<file path="config.mk">
export PLATFORM = asap7
export DESIGN_NAME = sb_scheduler
export DESIGN_NICKNAME = d
export VERILOG_FILES = /design/src/rtl/sb_scheduler.sv
export SDC_FILE = /design/constraint.sdc
export NUM_CORES = 1
export LEC_CHECK = 0
export BUFFER_PORTS_ARGS = -buffer_cell BUFx3_ASAP7_75t_R
export CORE_MARGIN = 2
export CORE_UTILIZATION = 33
export CORNER = BC
export CTS_BUF_LIST = BUFx16f_ASAP7_75t_R
export CTS_CLUSTER_SIZE = 16
export DETAILED_ROUTE_END_ITERATION = 12
export HOLD_SLACK_MARGIN = 10.0
export SKIP_LAST_GASP = 1
export SLEW_MARGIN = 25
export SYNTH_ARGS = -nofsm -noshare
export SYNTH_HDL_FRONTEND = slang
export SYNTH_SLANG_ARGS = --single-unit
</file>
<file path="constraint.sdc">
# times in ps, capacitances in fF
create_clock -name clock -period 450 [get_ports clock]
set_input_delay 67.5 -clock clock [delete_from_list [all_inputs] [get_ports clock]]
set_output_delay 67.5 -clock clock [all_outputs]
set_load 10 [all_outputs]
</file>
<file path="src/rtl/sb_scheduler.sv">
// Component-sequence scheduler: arbitrates header, DC and AC requesters into one set_bit stream.
// Optional protocol checker enabled by defining SB_SCHED_ERR_CHECK_EN.
module sb_scheduler (
    input  logic        clock,
    input  logic        reset,
    input  logic        start,
    input  logic        hdr_en,
    input  logic        hdr_valid,
    input  logic        dc_valid,
    input  logic        ac_valid,
    input  logic        hdr_last,
    input  logic        dc_last,
    input  logic        ac_last,
    input  logic [63:0] hdr_val,
    input  logic [63:0] dc_val,
    input  logic [63:0] ac_val,
    input  logic [6:0]  hdr_size,
    input  logic [6:0]  dc_size,
    input  logic [6:0]  ac_size,
    output logic        hdr_ready,
    output logic        dc_ready,
    output logic        ac_ready,
    output logic        out_enable,
    output logic [63:0] out_val,
    output logic [63:0] out_size_of_bit,
    output logic        out_flush,
    output logic        busy,
    output logic        done,
    output logic [31:0] dc_bit_count,
    output logic [31:0] ac_bit_count,
    output logic        err,
    output logic [7:0]  err_count
);

    typedef enum logic [2:0] {
        S_IDLE,
        S_HDR,
        S_DC,
        S_AC,
        S_FLUSH,
        S_DONE
    } state_t;

    state_t      r_state;
    state_t      w_next;
    logic        w_xfer;
    logic        w_last;
    logic [63:0] w_val;
    logic [6:0]  w_size;
    logic [6:0]  w_eff;
    logic [63:0] w_mask;
    logic        w_emit;
    logic        w_start_ok;

    logic        r_out_enable;
    logic [63:0] r_out_val;
    logic [6:0]  r_out_size;
    logic [31:0] r_dc_count;
    logic [31:0] r_ac_count;

    always_ff @(posedge clock or posedge reset) begin
        if (reset) begin
            r_state <= S_IDLE;
        end else begin
            r_state <= w_next;
        end
    end

    // Only the requester owning the current phase is muxed onto the beat path
    always_comb begin
        w_next = r_state;
        w_xfer = 1'b0;
        w_last = 1'b0;
        w_val  = '0;
        w_size = '0;
        unique case (r_state)
            S_IDLE: begin
                if (start) begin
                    w_next = hdr_en ? S_HDR : S_DC;
                end
            end
            S_HDR: begin
                w_xfer = hdr_valid;
                w_last = hdr_last;
                w_val  = hdr_val;
                w_size = hdr_size;
                if (hdr_valid && hdr_last) begin
                    w_next = S_DC;
                end
            end
            S_DC: begin
                w_xfer = dc_valid;
                w_last = dc_last;
                w_val  = dc_val;
                w_size = dc_size;
                if (dc_valid && dc_last) begin
                    w_next = S_AC;
                end
            end
            S_AC: begin
                w_xfer = ac_valid;
                w_last = ac_last;
                w_val  = ac_val;
                w_size = ac_size;
                if (ac_valid && ac_last) begin
                    w_next = S_FLUSH;
                end
            end
            S_FLUSH: w_next = S_DONE;
            S_DONE:  w_next = S_IDLE;
            default: w_next = S_IDLE;
        endcase
    end

    assign hdr_ready  = (r_state == S_HDR);
    assign dc_ready   = (r_state == S_DC);
    assign ac_ready   = (r_state == S_AC);
    assign out_flush  = (r_state == S_FLUSH);
    assign done       = (r_state == S_DONE);
    assign busy       = (r_state != S_IDLE);
    assign w_start_ok = (r_state == S_IDLE) && start;

    assign w_eff  = (w_size > 7'd64) ? 7'd64 : w_size;
    assign w_mask = (w_eff == 7'd64) ? {64{1'b1}}
                                     : ((64'd1 << w_eff) - 64'd1);
    assign w_emit = w_xfer && (w_eff != 7'd0);

    // w_last only steers the FSM; the beat itself is emitted like any other
    always_ff @(posedge clock or posedge reset) begin
        if (reset) begin
            r_out_enable <= 1'b0;
            r_out_val    <= '0;
            r_out_size   <= '0;
        end else begin
            r_out_enable <= w_emit;
            r_out_val    <= w_emit ? (w_val & w_mask) : '0;
            r_out_size   <= w_emit ? w_eff : '0;
        end
    end

    always_ff @(posedge clock or posedge reset) begin
        if (reset) begin
            r_dc_count <= '0;
            r_ac_count <= '0;
        end else if (w_start_ok) begin
            r_dc_count <= '0;
            r_ac_count <= '0;
        end else if (w_xfer && (r_state == S_DC)) begin
            r_dc_count <= r_dc_count + {25'd0, w_eff};
        end else if (w_xfer && (r_state == S_AC)) begin
            r_ac_count <= r_ac_count + {25'd0, w_eff};
        end
    end

    assign out_enable      = r_out_enable;
    assign out_val         = r_out_val;
    assign out_size_of_bit = {57'd0, r_out_size};
    assign dc_bit_count    = r_dc_count;
    assign ac_bit_count    = r_ac_count;

`ifdef SB_SCHED_ERR_CHECK_EN
    logic       w_viol;
    logic       r_err;
    logic [7:0] r_err_count;

    // Several offenders in one cycle still count as a single error
    assign w_viol = (r_state != S_IDLE) &&
                    ((hdr_valid && !hdr_ready) ||
                     (dc_valid && !dc_ready) ||
                     (ac_valid && !ac_ready));

    always_ff @(posedge clock or posedge reset) begin
        if (reset) begin
            r_err       <= 1'b0;
            r_err_count <= '0;
        end else if (w_viol) begin
            r_err <= 1'b1;
            if (r_err_count != 8'hFF) begin
                r_err_count <= r_err_count + 8'd1;
            end
        end
    end

    assign err       = r_err;
    assign err_count = r_err_count;
`else
    assign err       = 1'b0;
    assign err_count = 8'd0;
`endif

endmodule

</file>
-- Yosys cells after proc, flatten, opt, wreduce, memory -nomap -nowiden
Cells that the tools add are included.
- reductions and logical operators: 14
- order comparisons: 1
- equality and inequality tests: 11
- shift operators: 1
- multiplexer cells: 18
- add/sub/neg operators: 3
- bitwise gates (word level): 1
- operator list (kind ; count):
    case mux 64 bit (3 select lines) ; 1
    2-to-1 mux 32 bit ; 5
    2-to-1 mux 64 bit ; 2
    adder 32 x 7 -> 32 bit ; 2
    bitwise AND 64 bit ; 1
    << shifter 1 x 7 -> 64 bit (first input constant) ; 1
    subtractor 64 x 1 -> 64 bit (second input constant) ; 1
    case mux 7 bit (3 select lines) ; 1
    case mux 3 bit (5 select lines) ; 1
    2-to-1 mux 7 bit ; 2
    2-to-1 mux 3 bit ; 4
    == test 7 bit (second input constant) ; 1
    > comparator 7 bit (second input constant) ; 1
    logical AND 1 bit ; 7
    nonzero test 7 bit ; 1
    == test 3 x 2 -> 1 bit (second input constant) ; 2
    == test 3 bit (second input constant) ; 2
    != test 2 x 1 -> 1 bit (second input constant) ; 3
    != test 2 bit (second input constant) ; 2
    AND reduction 4 bit ; 1
    nonzero test 2 bit ; 2
    == test 3 x 1 -> 1 bit (second input constant) ; 1
    zero test 3 bit ; 1
    case mux 1 bit (3 select lines) ; 1
    3 further kinds ; 3
- register bits: 139
- word-level logic and storage cells: 55
- bits of input ports: 223

-- Longest topological paths before layout
Gate-level depths: netlist of the first run.
- depth after elaboration: 9
- depth in mapped cells: 14
- depth with buffers taken out: 12

-- Worst setup path before layout of the first run
OpenSTA, ideal clock, no wires.
- kind: input to register
- from: in hdr_size[6]
- to: reg r_dc_count[14] (netlist: dc_bit_count[14])
- stages on the path: 13
- path buffers: 1
- data arrival time: 339.5 ps
- path slack: 95.9 ps
- path through: AND2x4 -> AOI21x1 -> OA22x2 -> BUFx6f -> AND3x1 -> FAx1 -> INVx1 -> AO31x2 -> AO32x1 -> AND5x1 -> AO211x2 -> XNOR2x2 -> AND2x2
- word-level cells in the longest chain between the ends: 6
- ends and longest elaborated chain (what ; RTL line ; source):
    start: declaration ; 17 ; input logic [6:0] hdr_size,
    case mux 7 bit (3 select lines) (*) ; 76 ; unique case (r_state)
    > comparator 7 bit ; 123 ; assign w_eff = (w_size > 7'd64) ? 7'd64 : w_size;
    2-to-1 mux 7 bit (*) ; 123 ;
    adder 32 x 7 -> 32 bit (*) ; 149 ; r_dc_count <= r_dc_count + {25'd0, w_eff};
    2-to-1 mux 32 bit (*) ; 148 ; end else if (w_xfer && (r_state == S_DC)) begin
    2-to-1 mux 32 bit (*) ; 145 ; end else if (w_start_ok) begin
    end signal: assignment ; 149 ;
    end: declaration ; 58 ; logic [31:0] r_dc_count;
Mark *: on every way between the ends. The rest lies on a longest branch, timed or not. The select of a mux whose other input is x is not followed.
A chain may end at the register's enable or synchronous reset.

-- Worst setup path after layout of the first run
- from: reg r_state[1]
- to: reg r_dc_count[14] (netlist: dc_bit_count[14])
- word-level cells in the longest chain between the ends: 7
- elaborated cells on any way between the ends: 14
- ends and longest elaborated chain (what ; RTL line ; source):
    start: declaration ; 44 ; state_t r_state;
    start signal: assignment ; 65 ; r_state <= w_next;
    == test 3 x 2 -> 1 bit, or another cell as far along ; 76 ;
    case mux 7 bit (3 select lines) ; 76 ;
    > comparator 7 bit ; 123 ;
    2-to-1 mux 7 bit ; 123 ;
    adder 32 x 7 -> 32 bit ; 149 ;
    2-to-1 mux 32 bit ; 148 ;
    2-to-1 mux 32 bit ; 145 ;
Parallel ways exist; a longest one is shown, timed or not. The select of a mux whose other input is x is not followed.

==> results of run 1 <==
==> cell usage after synthesis (2+ instances only) <==
cell type / instances / area share
AND4x1: 28 / 0.019
AO22x1: 55 / 0.047
AND5x1: 8 / 0.0061
NAND2x1: 42 / 0.024
OR3x2: 2 / 0.0013
AND3x1: 99 / 0.056
FAx1: 2 / 0.0026
AOI211x1: 6 / 0.0068
OA21x2: 35 / 0.023
AO21x1: 139 / 0.079
AND2x2: 131 / 0.074
OAI22x1: 3 / 0.0028
INVx1: 158 / 0.045
AOI221x1: 2 / 0.0026
BUFx6f: 7 / 0.0066
AO22x2: 2 / 0.0019
AOI22x1: 4 / 0.0038
AO21x2: 2 / 0.0013
BUFx12f: 2 / 0.0034
AO211x2: 3 / 0.0045
AO31x2: 8 / 0.012
AND5x2: 3 / 0.0057
BUFx2: 123 / 0.058
AOI21x1: 13 / 0.0098
OR2x2: 21 / 0.012
MAJx2: 3 / 0.0026
XNOR2x2: 17 / 0.018
AO32x1: 5 / 0.0038
AO221x1: 2 / 0.0019
OA211x2: 47 / 0.036
OR5x1: 6 / 0.0045
NOR2x1: 18 / 0.010
OR3x1: 44 / 0.025
DFFASRHQNx1: 139 / 0.34
BUFx3: 6 / 0.0034
OA22x2: 3 / 0.0028
AND3x2: 4 / 0.0026
OR4x1: 26 / 0.017
OAI21x1: 17 / 0.013
AND2x4: 2 / 0.0019
==> how the worst max path moves through the flow <==
stage                      from                to  slack [ps]  depth (start not counted)
CTS                  r_state[1]  dc_bit_count[14]          47                         12
detailed placement   r_state[1]  dc_bit_count[14]          52                         12
global route         r_state[1]  dc_bit_count[14]          37                         12
finish               r_state[1]  dc_bit_count[14]          48                         12
global placement     r_state[1]  dc_bit_count[14]          57                         12
floorplan           hdr_size[6]  dc_bit_count[14]          96                         13
==> registers in the layout, summed over array words and instances (netlist names) <==
register      flops
dc_bit_count     32
out_val          64
ac_bit_count     32
r_out_size        7
out_enable        1
r_state           3
==> layout make-up <==
| type | count | area, um^2 | share of cell area |
|---|---|---|---|
| Clock buffer | 17 | 5.453 | 0.02757 |
| Clock inverter | 15 | 2.041 | 0.01032 |
| Inverter | 160 | 7.100 | 0.03590 |
| Multi-Input combinational cell | 808 | 83.31 | 0.4213 |
| Sequential cell | 139 | 52.69 | 0.2664 |
| Tap cell | 158 | 4.607 | 0.02330 |
| Tie cell | 205 | 8.967 | 0.04534 |
| Timing Repair Buffer | 378 | 33.59 | 0.1699 |
==> worst min-delay path, stage by stage <==
cell,delay [ps]
BUFx3,11
INVx3,4
BUFx6f,12
==> metal layers <==
layer	GRT usage	vias up	wire length, um
M2	0.2142	7579	2015
M7	0	-	0
M3	0.1867	1099	2578
M1	-	4981	-
M6	0	0	0
M5	0.06389	0	599
M4	0.03754	350	602
==> cells by family (layout without fill, tap and decap cells) <==
logic type / Yosys count / count (layout) / share of synthesized area
buffers and inverters: 298 / 570 / 0.1174
AO/OA/AOI/OAI: 348 / 348 / 0.2541
AND/OR/NAND/NOR: 437 / 437 / 0.2623
adder cells (fa/ha/maj): 5 / 5 / 0.005200
other: 2 / 205 / 0.0005673
XOR/XNOR: 18 / 18 / 0.01872
flip-flops: 139 / 139 / 0.3417
==> metrics by stage <==
step | total power [mW] | setup WS, ps | instances | hold WS [ps] | cell area (um^2)
5_1_grt | 3.779 | 36.84 | 1880 | 24.62 | 197.8
2_1_floorplan | 2.639 | 95.86 | 1450 | 37.67 | 163.1
6_report | 3.675 | 47.60 | 1880 | 27.33 | 197.8
3_5_place_dp | 3.049 | 51.78 | 1846 | 39.18 | 189.6
4_1_cts | 3.669 | 46.56 | 1878 | 37.60 | 197.1
3_3_place_gp | 3.041 | 56.59 | 1846 | 38.93 | 189.6
==> power by group through the flow <==
stage	Clock, mW	Sequential, mW	Combinational [mW]
2_1_floorplan	0	0.546	2.09
3_3_place_gp	0	0.558	2.48
3_5_place_dp	0	0.559	2.49
4_1_cts	0.622	0.552	2.49
5_1_grt	0.638	0.556	2.58
6_report	0.618	0.551	2.51
==> impl_metrics.tcl, run 1 <==
set metrics [dict create \
    status "finished clean" \
    fin_util 0.4303 \
    path_cells "INVx5 > AND2x2 > AO22x1 > AND3x1 > FAx1 > INVx1 > AO31x2 > AO32x1 > AND5x1 > AO211x2 > XNOR2x2 > AND2x2" \
    endpoint_kind "flip-flop" \
    grt_overflow 0 \
    tritoncts "built" \
    min_path_type "in -> async" \
    vias 14010 \
    startpoint_type "flip-flop" \
    reg2reg_slack_ps 48 \
    drc 0 \
    cp_slowest_stage_delay_ps 72 \
    cts.htree.levels 4 \
    grt_pass1_wl_um 8032 \
    pin_count 431 \
    clock_latency_ps 52 \
    root_buffer "BUFx16f" \
    postRouteAntennaNets 0 \
    grt_max_degree 140 \
    critPathBufInv 2 \
    core_um2 459.6 \
    post_drt_wl_per_cell_um 3.083 \
    critical_path_required_ps 483 \
    ys_types 50 \
    p_leak_nw 112.1 \
    critPathKind "reg -> reg" \
    ctsHoldBuffers 0 \
    power_switching_mw 1.880 \
    p_comb_frac 0.682 \
    fin_tns_setup_ps 0 \
    crit_path_max_fanout 23 \
    nFillCells 2418 \
    synth_ff_type "DFFASRHQNx1" \
    drive_gt1_frac 0.4059 \
    max_freq_ghz 2.485 \
    routed_wirelength_um 5796 \
    dpl.hpwl_um 4758 \
    p_int_mw 1.795 \
    cts_setup_buffers 0 \
    power.share.clock 0.168 \
    clk_pin_slew_ps 12 \
    cp_top_family "simple AND/OR/NAND/NOR gates" \
    via_per_inst 7.452 \
    diodes 0 \
    reg2reg_to "dc_bit_count[14]" \
    synthArstFlopShare 1.000 \
    syn_avg_cell_area_um2 0.1237 \
    nNetsFinal 1934 \
    initial_core_util 0.3355 \
    r2r-start "r_state[1]" \
    vdd_ir_drop_max_v 0.008447 \
    ff2ff_path_depth 12 \
    cts.sink_count 139 \
    setup_viol 0 \
    die_y_um 25.62 \
    grt_setup_unrepaired "no" \
    drv_cap 0 \
    synthToLayoutAreaGrowth_pct 28.25 \
    final_common_cell "BUFx3" \
    ys_seq_area_frac 0.3417 \
    cts-resized-gates 0 \
    drv_slew 0 \
    period_share 0.8942 \
    seq_power_share 0.150 \
    num_rows 79 \
    p_sw_frac 0.5116 \
    grt_pass1_vias 12330 \
    clockBufferDepth 2 \
    power.density_mw_per_mm2 18580 \
    crit_top_cell "AND2x2" \
    gp_congestion 0.6065 \
    io_buffer_count 364 \
    fin_skew_ps 8.329 \
    relSlewSlack 0.5514 \
    layout_min_cycle_time_ps 402.4 \
    synth_warnings 1 \
    cts_made_buffers 17 \
    grtUsageTotal 0.1015 \
    synth_area_um2 154.2 \
    arrival_ps 435 \
    first_pass_iters 4 \
    worstMarginPinSlew_ps 143.5 \
    critPathSlowestCell "DFFASRHQNx1" \
    die-area_um2 656.2 \
    synth-seq-cells 139 \
    synthCells 1247 \
    final_cell_mix "BUFx3 (375), INVx1 (158), AO21x1 (139), DFFASRHQNx1 (139), TIEHIx1 (139)" \
    fp.dieW_um 25.62 \
    drtIter0Drc 313 \
    hold_viol 0 \
]
No activity file was read; power rests on OpenSTA's default activity.
==> run 2: changes to the inputs <==
- REMOVE_ABC_BUFFERS: unset -> 1
==> run 2 against run 1 <==
First-iteration DRC count down 3.2%. Clock power down 7.4%. Cell count up 0.11%. Sequential power about the same. Critical path depth down 3. Largest cell class unchanged. Count of clock-buffer cells in the layout unchanged. Maximum frequency down 1.3%. Critical path type unchanged. Setup slack worse by 5.2 ps. Register-to-register slack worse by 5 ps.
==> impl_metrics.tcl, run 2 (same netlist as run 1, synthesis figures left out) <==
set metrics [dict create \
    status "finished clean" \
    endpoint_kind "flip-flop" \
    critPathKind "reg -> reg" \
    gp_congestion 0.5922 \
    ff2ff_path_depth 9 \
    cts.htree.levels 4 \
    grt_setup_unrepaired "no" \
    die_y_um 25.62 \
    grt_pass1_vias 12710 \
    cts-resized-gates 0 \
    core_um2 459.6 \
    largest_register_ffs 64 \
    grt_overflow 0 \
    p_comb_frac 0.690 \
    setup_viol 0 \
    power.share.clock 0.158 \
    p_int_mw 1.787 \
    die-area_um2 656.2 \
    drtIter0Drc 303 \
    cp_top_family "simple AND/OR/NAND/NOR gates" \
    final_common_cell "BUFx3" \
    post_drt_wl_per_cell_um 2.971 \
    tritoncts "built" \
    place_inst 1852 \
    clockBufferDepth 2 \
    power_switching_mw 1.833 \
    root_buffer "BUFx16f" \
    postRouteAntennaNets 0 \
    path_cells "BUFx3 > OR3x2 > OAI22x1 > AO21x1 > OR3x1 > OR2x2 > OA211x2 > AND4x1 > AND5x2" \
    arrival_ps 439 \
    grt_pass1_wl_um 7934 \
    p_sw_frac 0.5063 \
    reg2reg_slack_ps 42 \
    grt_max_degree 73 \
    hold_viol 0 \
    synthToLayoutAreaGrowth_pct 27.38 \
    num_rows 79 \
    worstMarginPinSlew_ps 216.7 \
    ctsHoldBuffers 0 \
    fin_util 0.4274 \
    drc 0 \
    via_per_inst 7.422 \
    routed_wirelength_um 5591 \
    cts_setup_buffers 0 \
    first_pass_iters 4 \
    fp.dieW_um 25.62 \
    vdd_ir_drop_max_v 0.006148 \
    nFillCells 2463 \
    max_freq_ghz 2.453 \
    drv_cap 0 \
    min_path_type "reg -> reg" \
    io_buffer_count 364 \
    vias 13970 \
    critical_path_required_ps 481 \
    initial_core_util 0.3355 \
    final_cells 1882 \
    layout_min_cycle_time_ps 407.6 \
    p_leak_nw 111.3 \
    worstSetupPathDepth 9 \
    startpoint_type "flip-flop" \
    hold_path_depth 1 \
    clk_pin_slew_ps 9 \
    cts.sink_count 139 \
    crit_path_max_fanout 19 \
    drv_slew 0 \
    cp_slowest_stage_delay_ps 60 \
    power.density_mw_per_mm2 18430 \
    final_cell_mix "BUFx3 (381), INVx1 (159), AO21x1 (139), DFFASRHQNx1 (139), TIEHIx1 (139)" \
    fin_skew_ps 4.717 \
    drive_gt1_frac 0.4060 \
    critPathBufInv 1 \
    critPathSlowestCell "DFFASRHQNx1" \
    cts_made_buffers 17 \
    dpl.hpwl_um 4517 \
    nNetsFinal 1938 \
    diodes 0 \
    fin_tns_setup_ps 0 \
    seq_power_share 0.152 \
    period_share 0.9058 \
    grtUsageTotal 0.09912 \
    relSlewSlack 0.3227 \
    clock_latency_ps 48 \
    pin_count 431 \
]
==> run 2: cell count changes in the layout (fill, tap and decap cells not counted) <==
| cell | before | now |
|---|---|---|
| BUFx16f | 19 | 17 |
| BUFx3 | 375 | 381 |
| CKINVDCx5p33 | 2 | 0 |
| CKINVDCx6p67 | 1 | 0 |
| INVx1 | 158 | 159 |
| INVx2 | 3 | 8 |
| INVx3 | 1 | 3 |
| INVx5 | 8 | 1 |
==> run 2: power groups by stage <==
stage | Combinational [mW] | Sequential [mW] | Clock, mW
floorplan | 1.91 | 0.593 | 0
global placement | 2.48 | 0.556 | 0
detailed placement | 2.48 | 0.558 | 0
CTS | 2.49 | 0.552 | 0.581
global route | 2.58 | 0.557 | 0.596
finish | 2.50 | 0.551 | 0.572
==> run 2: layout make-up <==
class | count | area, um^2 | share of cell area
multi-input cells | 808 | 83.31 | 0.4241
clock buffers | 17 | 5.453 | 0.02776
inverters | 160 | 7.100 | 0.03615
tie cells | 205 | 8.967 | 0.04565
repair buffers | 382 | 33.48 | 0.1704
well taps | 158 | 4.607 | 0.02346
flip-flops and latches | 139 | 52.69 | 0.2683
clock inverters | 13 | 0.8165 | 0.004157
==> run 2: worst register-to-register path, stage delays in order, from the launching register on <==
cell         delay, ps
DFFASRHQNx1         60
BUFx3               32
OR3x2               35
OAI22x1             51
AO21x1              49
OR3x1               32
OR2x2               25
OA211x2             25
AND4x1              48
AND5x2              35
==> run 2: path summary, 6_finish.rpt <==
kind                                      start               to
worst min-delay path            ac_bit_count[1]  ac_bit_count[1]
min in group asynchronous                 reset      out_val[39]
worst max-delay path                 r_state[1]      out_val[58]
worst max register to register       r_state[1]      out_val[58]
worst min register to register  ac_bit_count[1]  ac_bit_count[1]
max in group asynchronous                 reset  dc_bit_count[4]
==> run 2: per-stage QoR <==
step | instance area (um^2) | total power [mW] | worst slack [ps] | hold WS (ps)
global route | 196.4 | 3.736 | 32.52 | 39.58
floorplan | 152.0 | 2.499 | -142.7 | 37.67
detailed placement | 190.2 | 3.042 | 43.62 | 38.61
finish | 196.4 | 3.620 | 42.39 | 38.92
global placement | 190.2 | 3.037 | 51.24 | 38.55
CTS | 196.4 | 3.623 | 39.74 | 36.94
==> run 2: metal layers <==
metal,routed length (um),vias to the layer above,global-route usage
M1,-,4988,-
M2,1928,7513,0.2094
M3,2457,1127,0.1835
M4,693,340,0.04221
M5,512,0,0.05496
M6,0,0,0
M7,0,-,0
==> run 3: changes to the inputs <==
- ABC_AREA: unset -> 1
- PLACE_DENSITY_LB_ADDON: unset -> 0.25
==> run 3 against run 2 <==
Sequential power up 0.9%. Hold slack worse by 5.4 ps. Critical path depth up 8. Utilization up 0.13 points. Register-to-register slack worse by 19 ps. Count of clock-buffer cells in the layout unchanged. Clock power about the same. Maximum frequency down 4.5%. Clock skew up 0.17 ps. Wire length up 2.4%. Die area up 7.1%. Global-route usage down 0.35 points. Critical endpoint is now ac_bit_count[16]. Highest routed layer is now M7.
==> impl_metrics.tcl, run 3 <==
set metrics [dict create \
    status "finished clean" \
    synth_area_leader_cell "DFFASRHQNx1" \
    path_cells "NOR2x2 > BUFx6f > NAND3x1 > NAND3x1 > INVx1 > NOR2x2 > BUFx3 > NAND2x1 > NAND2x1 > NOR2x1 > INVx2 > NOR2x1 > AOI21x1 > NOR3x2 > NAND2x1 > OAI21x1 > AOI21x1" \
    grt_max_degree 72 \
    grt_pass1_wl_um 8241 \
    drv_cap 0 \
    fin_tns_setup_ps 0 \
    synth-seq-cells 139 \
    synth_warnings 1 \
    clockBufferDepth 2 \
    cts_made_buffers 17 \
    fin_skew_ps 4.883 \
    vdd_ir_drop_max_v 0.005461 \
    io_buffer_count 364 \
    synth_common_cells "INVx1 (234), NAND2x1 (147), DFFASRHQNx1 (139), NOR2x1 (137), BUFx2 (111)" \
    num_rows 82 \
    arrival_ps 459 \
    pin_count 431 \
    drive_gt1_frac 0.2957 \
    cts.htree.levels 4 \
    placed_cell_area_um2 205.8 \
    worstMarginPinSlew_ps 112.4 \
    largest_register_ffs 64 \
    grt_setup_unrepaired "no" \
    diodes 0 \
    synth_ff_type "DFFASRHQNx1" \
    synthToLayoutAreaGrowth_pct 27.27 \
    crit_top_cell "NAND2x1" \
    syn_avg_cell_area_um2 0.1187 \
    finalPower_mw 3.971 \
    dpl_worst_slack_ps 3.350 \
    gp_congestion 0.5888 \
    setup_slack_ps 23.12 \
    vias 14630 \
    drtIter0Drc 330 \
    design_area_um2 212.7 \
    core_um2 496.2 \
    final_cell_mix "BUFx3 (386), INVx1 (234), NAND2x1 (147)" \
    hold_slack_ps 33.48 \
    yosysTopAreaCellShare 0.3152 \
    via_per_inst 7.048 \
    relSlewSlack 0.6488 \
    power.density_mw_per_mm2 18670 \
    routed_wirelength_um 5723 \
    initial_core_util 0.3369 \
    max_freq_ghz 2.343 \
    fin_util 0.4287 \
    root_buffer "BUFx16f" \
    grt_overflow 0 \
    synth_area_um2 167.1 \
    dpl.hpwl_um 4683 \
    place_inst 2042 \
    final_cells 2075 \
    layout_min_cycle_time_ps 426.9 \
    critPathSlowestCell "DFFASRHQNx1" \
    critical_path_required_ps 482 \
    grtUsageTotal 0.09564 \
    hold_viol 0 \
    crit_path_max_fanout 42 \
    p_leak_nw 119.8 \
    cts.sink_count 139 \
    min_path_type "in -> reg" \
    ys_seq_area_frac 0.3152 \
    period_share 0.9486 \
    die-area_um2 702.5 \
    synthArstFlopShare 1.000 \
    ys_types 43 \
    post_drt_wl_per_cell_um 2.758 \
    drc 0 \
    synthTopCellsByArea "DFFASRHQNx1 (32%), NAND2x1 (7.7%), NOR2x1 (7.2%)" \
    synthCells 1408 \
    endpoint_kind "flip-flop" \
    nNetsFinal 2125 \
    clock_latency_ps 48 \
    drv_slew 0 \
    final_common_cell "BUFx3" \
    fp.dieW_um 26.51 \
    critPathKind "reg -> reg" \
    grt_pass1_vias 13340 \
    clk_pin_slew_ps 9 \
    startpoint_type "flip-flop" \
    nFillCells 2669 \
    setup_viol 0 \
    first_pass_iters 4 \
    postRouteAntennaNets 0 \
    cp_slowest_stage_delay_ps 63 \
    yosysMostFrequentCell "INVx1" \
    tritoncts "built" \
    die_y_um 26.51 \
]
-- run 3: changes by cell type after synthesis, moves of 26 or more --
cell and change:
AND2x2 -62, OR3x1 -44, AO221x1 +26, NAND3x1 +47, AO21x1 -57, INVx1 +76, AO22x1 -50, NAND2x1 +105
NOR3x1 +26, OA211x2 -40, OAI21x1 +27, AO32x1 +37, NOR2x1 +119
-- run 3: worst paths after layout --
kind	to	cells after the start	from	slack [ps]
worst max-delay path	ac_bit_count[16]	17	r_state[0]	23
worst min-delay path	out_val[39]	3	ac_val[39]	33
worst max register to register	ac_bit_count[16]	17	r_state[0]	23
worst min register to register	ac_bit_count[1]	1	ac_bit_count[1]	38
max in group asynchronous	out_val[22]	3	reset	338
min in group asynchronous	dc_bit_count[9]	2	reset	34
-- run 3: repair_timing --
| action | 4_1_cts | 5_1_grt |
|---|---|---|
| setup endpoints to repair | 0 | 11 |
| setup buffers | 0 | 2 |
| hold buffers | 0 | 0 |
| resized for setup | 0 | 1 |
-- run 3: where the power goes --
part	leakage (nW)	switching, mW	internal [mW]
Combinational	99.7	1.92	0.925
Clock	6.03	0.218	0.355
Sequential	14.1	0.0604	0.496
-- run 3: routing by layer --
layer	GRT usage	routed length, um	vias up
M7	0.001274	9	-
M6	0	0	2
M5	0.04206	388	2
M4	0.05033	756	261
M3	0.1785	2532	1065
M2	0.1998	2036	7907
M1	-	-	5388
-- run 3: critical path: cells and delay by family (launching register included) --
family	cells	cell delay, ps
flip-flops	1	63
AND/OR/NAND/NOR	10	194
buffers and inverters	4	94
AO/OA/AOI/OAI	3	48
-- run 3: cell families after synthesis --
family | after synthesis | synth area share
adder cells (fa/ha/maj) | 4 | 0.004013
buffers and inverters | 367 | 0.1206
XOR/XNOR | 11 | 0.01055
AO/OA/AOI/OAI | 272 | 0.1819
AND/OR/NAND/NOR | 613 | 0.3671
other | 2 | 0.0005234
flip-flops | 139 | 0.3152
-- run 3: layout make-up --
class,count,area [um^2],area share
Inverter,246,11.01,0.05175
Clock inverter,13,0.8165,0.003838
Tie cell,205,8.967,0.04215
Clock buffer,17,5.453,0.02563
Timing Repair Buffer,391,34.67,0.1630
Tap cell,164,4.782,0.02248
Multi-Input combinational cell,900,94.33,0.4435
Sequential cell,139,52.69,0.2477
